## src/rtl/note_tone_gen.sv

```systemverilog
// note_tone_gen: square-wave tone stage for the piano play modes.
// Maps a note code and an octave mode to a buzzer square wave.
//
// Parameters:
//   CLK_HZ  system clock frequency in Hz, sets every half-period
//   CNT_W   half-period counter width, must hold the low-octave do
//
// Ports:
//   clk      in   1  system clock, rising edge
//   rst_n    in   1  synchronous active-low reset
//   note     in   4  0 = rest, 1..7 = do..si, 8..15 = rest
//   mode     in   2  00 low, 01 mid, 10 high, 11 mute
//   speaker  out  1  square-wave buzzer drive
//   playing  out  1  high while a tone is generated

module note_tone_gen #(
    parameter int CLK_HZ = 100_000_000,
    parameter int CNT_W  = 20
) (
    input  logic       clk,
    input  logic       rst_n,
    input  logic [3:0] note,
    input  logic [1:0] mode,
    output logic       speaker,
    output logic       playing
);

    // Mid-octave half-periods in clock cycles, truncated.
    localparam int HP_1 = CLK_HZ / (2 * 262);
    localparam int HP_2 = CLK_HZ / (2 * 294);
    localparam int HP_3 = CLK_HZ / (2 * 330);
    localparam int HP_4 = CLK_HZ / (2 * 349);
    localparam int HP_5 = CLK_HZ / (2 * 392);
    localparam int HP_6 = CLK_HZ / (2 * 440);
    localparam int HP_7 = CLK_HZ / (2 * 494);

    localparam logic [1:0] MODE_LOW  = 2'b00;
    localparam logic [1:0] MODE_MID  = 2'b01;
    localparam logic [1:0] MODE_HIGH = 2'b10;
    localparam logic [1:0] MODE_MUTE = 2'b11;

    // The low-octave do is the longest half-period in use.
    if ((longint'(HP_1) << 1) >= (longint'(1) << CNT_W)) begin : g_cnt_chk
        $error("note_tone_gen: CNT_W too small for low-octave do");
    end

    logic [3:0]       r_note_q;
    logic [1:0]       r_mode_q;
    logic [CNT_W-1:0] r_cnt;
    logic             r_speaker;
    logic             r_playing;

    logic [3:0]       w_note_d;
    logic [1:0]       w_mode_d;
    logic [CNT_W-1:0] w_cnt_d;
    logic             w_speaker_d;
    logic             w_playing_d;

    logic [CNT_W-1:0] w_hp_base;
    logic [CNT_W-1:0] w_hp;
    logic             w_change;
    logic             w_new_valid;
    logic             w_hp_done;

    // Base half-period of the captured note.
    always_comb begin
        w_hp_base = '0;
        case (r_note_q)
            4'd1:    w_hp_base = CNT_W'(HP_1);
            4'd2:    w_hp_base = CNT_W'(HP_2);
            4'd3:    w_hp_base = CNT_W'(HP_3);
            4'd4:    w_hp_base = CNT_W'(HP_4);
            4'd5:    w_hp_base = CNT_W'(HP_5);
            4'd6:    w_hp_base = CNT_W'(HP_6);
            4'd7:    w_hp_base = CNT_W'(HP_7);
            default: w_hp_base = '0;
        endcase
    end

    // Octave scaling; mute never reaches the counter.
    always_comb begin
        w_hp = '0;
        case (r_mode_q)
            MODE_LOW:  w_hp = w_hp_base << 1;
            MODE_MID:  w_hp = w_hp_base;
            MODE_HIGH: w_hp = w_hp_base >> 1;
            default:   w_hp = '0;
        endcase
    end

    assign w_change    = {note, mode} != {r_note_q, r_mode_q};
    assign w_new_valid = (note != 4'd0) && (note <= 4'd7)
                      && (mode != MODE_MUTE);
    assign w_hp_done   = (r_cnt == w_hp - CNT_W'(1));

    // Next-state logic. A change always restarts from phase 0,
    // which also covers a shorter half-period arriving mid-count.
    always_comb begin
        w_note_d    = r_note_q;
        w_mode_d    = r_mode_q;
        w_cnt_d     = r_cnt;
        w_speaker_d = r_speaker;
        w_playing_d = r_playing;
        if (w_change) begin
            w_note_d    = note;
            w_mode_d    = mode;
            w_cnt_d     = '0;
            w_speaker_d = 1'b0;
            w_playing_d = w_new_valid;
        end else if (r_playing) begin
            if (w_hp_done) begin
                w_cnt_d     = '0;
                w_speaker_d = ~r_speaker;
            end else begin
                w_cnt_d = r_cnt + CNT_W'(1);
            end
        end else begin
            w_cnt_d     = '0;
            w_speaker_d = 1'b0;
        end
    end

    // mode_q resets to mute so a held key restarts after reset.
    always_ff @(posedge clk) begin
        if (!rst_n) begin
            r_note_q  <= 4'd0;
            r_mode_q  <= MODE_MUTE;
            r_cnt     <= '0;
            r_speaker <= 1'b0;
            r_playing <= 1'b0;
        end else begin
            r_note_q  <= w_note_d;
            r_mode_q  <= w_mode_d;
            r_cnt     <= w_cnt_d;
            r_speaker <= w_speaker_d;
            r_playing <= w_playing_d;
        end
    end

    assign speaker = r_speaker;
    assign playing = r_playing;

endmodule
```

## config.mk

```make
export PLATFORM = ihp-sg13g2
export DESIGN_NAME = note_tone_gen
export DESIGN_NICKNAME = d
export VERILOG_FILES = /design/src/rtl/note_tone_gen.sv
export SDC_FILE = /design/constraint.sdc
export NUM_CORES = 1
export LEC_CHECK = 0
export ABC_AREA = 1
export BUFFER_PORTS_ARGS = -buffer_cell sg13g2_buf_2
export CAP_MARGIN = 20
export CELL_PAD_IN_SITES_DETAIL_PLACEMENT = 1
export CELL_PAD_IN_SITES_GLOBAL_PLACEMENT = 1
export CORE_ASPECT_RATIO = 1.25
export CORE_MARGIN = 20
export CORE_UTILIZATION = 52
export CTS_CLUSTER_DIAMETER = 80
export DETAILED_ROUTE_END_ITERATION = 8
export GPL_ROUTABILITY_DRIVEN = 0
export PLACE_DENSITY_LB_ADDON = 0.1
export SKIP_CTS_REPAIR_TIMING = 1
export SYNTH_ARGS = -nofsm -noshare
export SYNTH_HDL_FRONTEND = slang
export SYNTH_SLANG_ARGS = --single-unit
```

## constraint.sdc

```tcl
create_clock -name clk -period 3.4 [get_ports clk]
set_input_delay 0.34 -clock clk [delete_from_list [all_inputs] [get_ports clk]]
set_output_delay 0.34 -clock clk [all_outputs]
set_load 0.03 [all_outputs]
```

# Word-level counts from Yosys, hierarchy flattened
# Index checks and enable logic that the tools add are counted.
# word_totals
ff_bits	28
# classes
add_sub_neg	2
n_lt_le_gt_ge	1
eq_ne	12
n_mux	2
bitwise_logic	3
n_reduce_logical	6
# op_table
cell	count
$pmux W18 S7	1
$pmux W20 S3	1
$add A20 B1 Y20 const B	1
$eq A20 B20 Y1	1
$sub A20 B1 Y20 const B	1
$eq A4 B3 Y1 const B	4
$eq A4 B2 Y1 const B	2
$ne A6 B6 Y1	1
$eq A4 B1 Y1 const B	1
$le A4 B3 Y1 const B	1
$reduce_bool A4 Y1	1
$reduce_or A4 Y1	1
$not A1 Y1	3
$reduce_or A3 Y1	1
$eq A2 B1 Y1 const B	1
$eq A2 B2 Y1 const B	1
$logic_and A1 B1 Y1	2
$logic_not A2 Y1	1
$ne A2 B2 Y1 const B	1

# Longest topological paths before layout
# Gate-level depths: netlist of run 1.
# logic_depth
ltp_word	6
depth_mapped	21

# Worst setup path before layout of run 1
# No wires, ideal clock.
# synth_path
path_kind	reg2reg
from	register r_note_q[1]
to	register r_cnt[16]
setup_time_ns	0.125
arrival_time_ns	1.585
t_required_ns	3.275
slack_ns	1.691
stages_incl_launch_ff	19
synth_period_minus_slack_ns	1.709
cell_sequence	dfrbpq_1 inv_4 o21ai_1 nor2_1 a21oi_2 nand2_2 nor2b_2 nand3_1 buf_4 buf_8 nand2_1 nand2_1 nand2_1 nand2b_1 nor3_1 nand3_1 nand2_2 buf_8 nor3_1
# synth_between
elab_chain_len	6
word_cells_on_any_way	13
classes_between	add/sub: 1; eq/ne: 9; mux: 2; reduce/logical: 1
# synth_lines
item	line_no	source
from (decl)	47	logic [3:0] r_note_q;
from (signal assigned)	132	r_note_q <= w_note_d;
$eq A4 B3 Y1, or another cell as far along	68	case (r_note_q)
$pmux W18 S7	68	
$pmux W20 S3	83	case (r_mode_q)
$sub A20 B1 Y20	94	assign w_hp_done = (r_cnt == w_hp - CNT_W'(1));
$eq A20 B20 Y1	94	
$reduce_or A4 Y1 (no source line) (*)	--	
to (signal assigned)	134	r_cnt <= w_cnt_d;
to (decl)	49	logic [CNT_W-1:0] r_cnt;
# Mark *: on every way between the ends. The rest lies on a longest branch, timed or not.
# A chain may end at the register's enable or synchronous reset.

# Worst setup path in the final report of run 1
# layout_path
from	register r_note_q[1]
to	register r_cnt[2]
# The elaborated chain is that of the path after synthesis.

==> results of run 1 <==
-- final cells by class --
cell class / instances / area, um^2 / share of cell area, %
Clock buffer: 5 / 72.6 / 1.56
Multi-Input combinational cell: 286 / 2590 / 55.5
Tie cell: 28 / 203 / 4.36
Sequential cell: 28 / 1370 / 29.4
Inverter: 49 / 285 / 6.11
Timing Repair Buffer: 17 / 142 / 3.04
-- worst min-delay path, delay by kind of cell --
| kind | cells | cell delay (ns) |
|---|---|---|
| buffers and inverters | 2 | 0.10 |
| and+or+nand+nor | 1 | 0.03 |
-- power breakdown --
group	internal, W	switching, W
clock	0.0000545	0.0000691
combinational	0.0000362	0.0000755
sequential	0.000446	0.00000404
total	0.000537	0.000149
-- flip-flops by register name (all words and copies together), names as in the netlist --
register	cells
r_mode_q	2
speaker	1
r_note_q	4
r_cnt	20
playing	1
-- Yosys cell counts, types with 4 or more instances --
cell type	count
nor3_2	16
buf_8	6
nor3_1	10
a21oi_1	10
a22oi_1	5
inv_1	45
nand2b_1	7
nand2_2	15
xnor2_1	4
nor2b_1	8
nand3_1	29
nand2_1	93
o21ai_1	4
a221oi_1	9
nor2_1	59
dfrbpq_1	28
nor2_2	8
-- logic make-up after synthesis --
group	share of synthesized area (%)
other	0.164
XOR/XNOR	1.32
buffers and inverters	10.2
AO/OA/AOI/OAI	7.72
AND/OR/NAND/NOR	49.6
flip-flops	31.1
-- through the flow --
stage / std cells / area [um^2]
after floorplan: 399 / 4610
after global placement: 408 / 4590
after detailed placement: 408 / 4590
after CTS: 413 / 4660
after global routing: 413 / 4660
final: 413 / 4660
-- path summary, 6_finish.rpt --
| kind | to | startpoint | depth (start not counted) | slack, ns |
|---|---|---|---|---|
| max | r_cnt[2]$_SDFF_PP0_ | r_note_q[1]$_SDFFE_PN0P_ | 19 | 0.65 |
| min | r_note_q[2]$_SDFFE_PN0P_ | note[2] | 3 | 0.30 |
| max reg2reg | r_cnt[2]$_SDFF_PP0_ | r_note_q[1]$_SDFFE_PN0P_ | 19 | 0.65 |
| min reg2reg | playing$_SDFFE_PN0P_ | playing$_SDFFE_PN0P_ | 2 | 0.32 |
-- layer usage --
layer | wire length [um] | vias up | global-route usage [%]
Metal5 | 0 | - | 0
Metal4 | 361 | 0 | 0.281
Metal3 | 3380 | 48 | 9.64
Metal2 | 4730 | 1026 | 19.8
Metal1 | - | 1266 | -
==> flow_summary.ini, run 1 <==
[global_routing]
grt_usage_pct = 7.02
grt_start_max_net_pins = 9
grt_pass1_vias = 2384
overflow = 0
grt_pass1_wl_um = 14000
antenna_found_initial = 0

[synthesis]
ys_warn_count = 1
syn_area_per_cell_um2 = 11.9
syn_area_um2 = 4410
synth_area_leaders = dfrbpq_1 (31%), nand2_1 (15%), nor2_1 (9.7%), nand3_1 (6.0%), nor3_2 (5.9%)
yosysUniqueCellTypes = 29
synth_ff_type = dfrbpq_1
synth_top_area_cell = dfrbpq_1
synth.ff_latch_count = 28
seq_area_frac_synth_pct = 31.1
yosysTopAreaCellShare_pct = 31.1
synthCells = 372

[detailed_routing]
drt_iter0_drc = 176
postRouteAntennaNets = 0
drc = 0
wl_per_cell_um = 20.5
first_pass_iters = 4
num_vias = 2340
routed_wl_um = 8470
avgViaCountPerCell = 5.67

[status]
outcome = completed

[worst_setup_path]
start_kind = flip-flop
cp_slowest_stage_delay_ns = 0.31
crit_type = flip-flop to flip-flop
crit_path_end_kind = flip-flop
path_max_fanout = 8
path_cells = inv_4 > o21ai_1 > nor2_1 > a21oi_2 > nand2_2 > nor2b_2 > nand3_1 > buf_1 > buf_1 > nand3_1 > nand2_1 > nor2_1 > nand2_1 > nor2_1 > nand3_1 > nand2_2 > buf_2 > buf_1 > nor3_1
crit_required_ns = 3.48
worstPathArrival_ns = 2.83
critPathBufInv = 5
crit_family = simple AND/OR/NAND/NOR gates
cpMaxStageDelayCell = dfrbpq_1

[pwr]
power.total_w = 0.000685
ir_drop_v = 0.00300
cellPowerDensity_nw_per_um2 = 147
p_leak_nw = 179

[floorplan]
initial_core_util_pct = 54.7
core_um2 = 8070
die_x_um = 122
rows = 26
taps = 0
die_h_um = 143
ioPinCount = 10
die_area_um2 = 17500

[cts]
clk_pin_slew_ns = 0.05
cts_buffers = 5
cts_tree = done
cts_root_buffer = buf_4
clkSinkCount = 28
clk_latency_ns = 0.20
htree_levels = 2
clk_path_buf_depth = 2

[timing]
finClkSkew_ns = 0.00376
holdWs_ns = 0.298
worst_slew_pin_slew_ns = 0.343
slew_headroom_pct = 86.3
setup_viol = 0
finalCriticalPeriod_ns = 2.75
slew_viol_final = 0
fin_ws_ns = 0.647
max_freq_ghz = 0.363
finalCritPeriodShare_pct = 81.0
finalHoldViolations = 0
rsz0062_at_grt = no
setup_tns_ns = 0
drv_fanout = 0

[layout]
n_fill_cell = 640
layout_commonest_cell = nand2_1
layout-drive-gt1-share_pct = 15.3
nNetsFinal = 423
final_util_pct = 57.8
area_delta_synth_final_pct = 5.59
final_cell_mix = nand2_1 (93), nor2_1 (59), inv_1 (45), nand3_1 (29)
antenna_cells = 0

[placement]
hpwl_um = 7150
place_ws_ns = 0.694
numPortBuffers = 9

[min_path]
holdCritPathClass = input port to flip-flop

[flow_run]
maxCapViolCount = 0
No activity file was read; power rests on OpenSTA's default activity.
==> run 2, diff against run 1 <==
--- a/config.mk
+++ b/config.mk
@@ -12,7 +12,7 @@
 export CELL_PAD_IN_SITES_GLOBAL_PLACEMENT = 1
 export CORE_ASPECT_RATIO = 1.25
 export CORE_MARGIN = 20
-export CORE_UTILIZATION = 52
+export CORE_UTILIZATION = 43
 export CTS_CLUSTER_DIAMETER = 80
 export DETAILED_ROUTE_END_ITERATION = 8
 export GPL_ROUTABILITY_DRIVEN = 0
==> constraint.sdc (replaced) <==
create_clock -name clk -period 2.5 [get_ports clk]
set_input_delay 0.25 -clock clk [delete_from_list [all_inputs] [get_ports clk]]
set_output_delay 0.25 -clock clk [all_outputs]
set_load 0.03 [all_outputs]
==> flow_summary.ini, run 2 (synthesized netlist as in run 1, its figures left out) <==
[cts]
clk_latency_ns = 0.20
cts_tree = done
clk_pin_slew_ns = 0.05
cts_root_buffer = buf_4
htree_levels = 2
clkSinkCount = 28
clk_path_buf_depth = 2
cts_buffers = 5

[layout]
nNetsFinal = 428
area_delta_synth_final_pct = 6.54
final_util_pct = 47.5
antenna_cells = 0
layout_commonest_cell = nand2_1
seq_area_um2 = 1370
reg_top3 = r_cnt x20, r_note_q x4, r_mode_q x2
final_cell_mix = nand2_1 (93), nor2_1 (59), inv_1 (45), nand3_1 (29), tiehi (28)
top_register = r_cnt
largest_register_ffs = 20
multi_input_area_um2 = 2590
n_fill_cell = 774
layout-drive-gt1-share_pct = 15.8

[timing]
finalHoldViolations = 0
setup_viol = 0
fin_ws_ns = 0.229
drv_fanout = 0
max_freq_ghz = 0.440
worst_slew_pin_slew_ns = 0.317
finalCriticalPeriod_ns = 2.27
holdWs_ns = 0.207
finClkSkew_ns = 0.00672
slew_viol_final = 0
slew_headroom_pct = 87.3
finalCritPeriodShare_pct = 90.8

[floorplan]
taps = 0
die_x_um = 131
initial_core_util_pct = 44.6
rows = 29
die_area_um2 = 20000
die_h_um = 153
ioPinCount = 10
core_um2 = 9890

[global_routing]
grt_usage_pct = 6.28
antenna_found_initial = 0
grt_start_max_net_pins = 9
grt_pass1_wl_um = 14600
overflow = 0
grt_pass1_vias = 2451

[placement]
numPortBuffers = 9
hpwl_um = 7310
place_ws_ns = 0.165

[worst_setup_path]
start_kind = flip-flop
path_max_fanout = 8
crit_type = flip-flop to flip-flop
worstPathArrival_ns = 2.35
crit_required_ns = 2.58
crit_path_end_kind = flip-flop

[detailed_routing]
wl_metal2_um = 5050
wl_metal4_um = 246
wl_metal3_um = 3380
routed_wl_um = 8680
postRouteAntennaNets = 0
drc = 0
drt_iter0_drc = 130
wl_per_cell_um = 20.8
avgViaCountPerCell = 5.49
first_pass_iters = 4
num_vias = 2294

[pwr]
ir_drop_v = 0.00236
cellPowerDensity_nw_per_um2 = 200
p_leak_nw = 291

[status]
outcome = completed

[min_path]
holdCritPathClass = input port to flip-flop

[flow_run]
maxCapViolCount = 0
[run 2: through the flow]
| step | cell area [um^2] | cells | TNS (ns) | total power (W) |
|---|---|---|---|---|
| final | 4700 | 418 | 0 | 0.000941 |
| after global routing | 4700 | 418 | -0.146 | 0.000989 |
| after CTS | 4680 | 415 | 0 | 0.000946 |
| after floorplan | 4610 | 399 | 0 | 0.000744 |
| after global placement | 4600 | 410 | 0 | 0.000764 |
| after detailed placement | 4600 | 410 | 0 | 0.000768 |
[run 2: path summary, 6_finish.rpt]
path | startpoint | to | slack, ns | depth (start not counted)
hold / removal | note[3] | r_note_q[3]$_SDFFE_PN0P_ | 0.21 | 3
hold reg to reg | playing$_SDFFE_PN0P_ | playing$_SDFFE_PN0P_ | 0.32 | 2
setup reg to reg | r_note_q[3]$_SDFFE_PN0P_ | r_cnt[4]$_SDFF_PP0_ | 0.23 | 19
setup / recovery | r_note_q[3]$_SDFFE_PN0P_ | r_cnt[4]$_SDFF_PP0_ | 0.23 | 19
[run 2: cell type report]
type | instances | share of cell area [%]
Multi-Input combinational cell | 286 | 55.0
Sequential cell | 28 | 29.2
Timing Repair Buffer | 22 | 3.86
Inverter | 49 | 6.06
Clock buffer | 5 | 1.54
Tie cell | 28 | 4.32
[run 2: report_power, final]
part | internal [W] | switching (W)
clock | 0.0000744 | 0.000102
sequential | 0.000606 | 0.00000521
combinational | 0.0000524 | 0.000101
[run 2: metal layers]
metal   GRT usage (%)  up-vias  part of all wire [%]
Metal1              -     1269                     -
Metal2           17.3      991                    58
Metal3           8.79       34                    39
Metal4          0.166        0                   2.8
Metal5              0        -                     0
[run 2: critical path, cell delays in order (launching register included)]
cell and delay (ns):
dfrbpq_1 0.26, inv_4 0.05, nand2_1 0.08, o21ai_1 0.17, nand2_1 0.07, nand2_1 0.05, nand2b_2 0.14, inv_1 0.06
nand3_1 0.17, buf_1 0.12, buf_1 0.13, nand3_1 0.06, nand2_1 0.06, nor2_1 0.09, nand2_1 0.07, nor2_1 0.07
nand3_1 0.12, nand2_2 0.13, buf_2 0.18, nor3_1 0.06
==> run 3, diff against run 2 <==
--- a/config.mk
+++ b/config.mk
@@ -17,6 +17,7 @@
 export DETAILED_ROUTE_END_ITERATION = 8
 export GPL_ROUTABILITY_DRIVEN = 0
 export PLACE_DENSITY_LB_ADDON = 0.1
+export RECOVER_POWER = 25
 export SKIP_CTS_REPAIR_TIMING = 1
 export SYNTH_ARGS = -nofsm -noshare
 export SYNTH_HDL_FRONTEND = slang
==> flow_summary.ini, run 3 (synthesized netlist as in run 1, its figures left out) <==
[cts]
clk_pin_slew_ns = 0.05
clk_latency_ns = 0.20
htree_levels = 2
cts_tree = done
clk_path_buf_depth = 2
cts_buffers = 5
cts_root_buffer = buf_4
clkSinkCount = 28

[flow_run]
maxCapViolCount = 0

[floorplan]
die_x_um = 131
rows = 29
core_um2 = 9890
die_h_um = 153
taps = 0
initial_core_util_pct = 44.6
die_area_um2 = 20000
ioPinCount = 10

[pwr]
p_leak_nw = 291
ir_drop_v = 0.00233
cellPowerDensity_nw_per_um2 = 200

[global_routing]
grt_pass1_vias = 2451
grt_start_max_net_pins = 9
grt_pass1_wl_um = 14600
antenna_found_initial = 0
grt_usage_pct = 6.28
overflow = 0

[detailed_routing]
first_pass_iters = 4
num_vias = 2298
routed_wl_um = 8690
wl_metal2_um = 5050
wl_per_cell_um = 20.8
postRouteAntennaNets = 0
avgViaCountPerCell = 5.50
drc = 0
wl_metal3_um = 3390
drt_iter0_drc = 130
wl_metal4_um = 248

[layout]
final_cell_mix = nand2_1 (93), nor2_1 (59), inv_1 (45), nand3_1 (29), tiehi (28)
reg_top3 = r_cnt x20, r_note_q x4, r_mode_q x2
antenna_cells = 0
largest_register_ffs = 20
final_util_pct = 47.5
top_register = r_cnt
layout_commonest_cell = nand2_1
layout-drive-gt1-share_pct = 15.6
area_delta_synth_final_pct = 6.49
nNetsFinal = 428

[timing]
finalHoldViolations = 0
finalCritPeriodShare_pct = 90.8
holdWs_ns = 0.208
slew_viol_final = 0
worst_slew_pin_slew_ns = 0.317
finalCriticalPeriod_ns = 2.27
setup_viol = 0
max_freq_ghz = 0.440
setup_tns_ns = 0
drv_fanout = 0
finClkSkew_ns = 0.00672
slew_headroom_pct = 87.3
fin_ws_ns = 0.229

[worst_setup_path]
r2r_cells = 19
start_kind = flip-flop
crit_required_ns = 2.58
crit_path_end_kind = flip-flop
crit_type = flip-flop to flip-flop
path_max_fanout = 8
timing.reg2reg.setup_slack_ns = 0.23
worstPathArrival_ns = 2.35

[placement]
numPortBuffers = 9
place_ws_ns = 0.165
hpwl_um = 7310

[min_path]
holdCritPathClass = input port to flip-flop
hold_path_depth = 3

[status]
outcome = completed
[run 3: cell count changes in the layout (fill, tap and decap cells not counted)]
cell,previous run,this run
buf_1,10,11
buf_2,12,11
[run 3: per-layer routing]
metal | GRT usage (%) | up-vias | share of wire (%)
Metal1 | - | 1269 | -
Metal2 | 17.3 | 994 | 58
Metal3 | 8.79 | 35 | 39
Metal4 | 0.166 | 0 | 2.9
Metal5 | 0 | - | 0
[run 3: where the power goes]
group | internal [W] | switching, W | total (W)
clock network | 0.0000744 | 0.000102 | 0.000176
logic | 0.0000522 | 0.000101 | 0.000153
registers | 0.000606 | 0.00000521 | 0.000611
[run 3: through the flow]
stage	instances	area [um^2]	power, W
after floorplan	399	4610	0.000744
after global routing	418	4700	0.000988
final	418	4700	0.000941
after global placement	410	4600	0.000764
after CTS	415	4680	0.000946
after detailed placement	410	4600	0.000768
[run 3: final cells by class]
cell class	count	area (um^2)
sequential	28	1370
clock buffer	5	72.6
inverter	49	285
tie	28	203
timing repair buffer	22	180
multi-input combinational	286	2590
fill	774	5190
[run 3: final timing paths]
kind / end / from
max reg2reg: r_cnt[4]$_SDFF_PP0_ / r_note_q[3]$_SDFFE_PN0P_
min reg2reg: playing$_SDFFE_PN0P_ / playing$_SDFFE_PN0P_
max: r_cnt[4]$_SDFF_PP0_ / r_note_q[3]$_SDFFE_PN0P_
min: r_note_q[3]$_SDFFE_PN0P_ / note[3]
[run 3: critical path: stages (launching register included)]
cell and delay (ns):
dfrbpq_1 0.26, inv_4 0.05, nand2_1 0.08, o21ai_1 0.17, nand2_1 0.07, nand2_1 0.05, nand2b_2 0.14, inv_1 0.06
nand3_1 0.17, buf_1 0.12, buf_1 0.13, nand3_1 0.06, nand2_1 0.06, nor2_1 0.09, nand2_1 0.07, nor2_1 0.07
nand3_1 0.12, nand2_2 0.13, buf_2 0.18, nor3_1 0.06
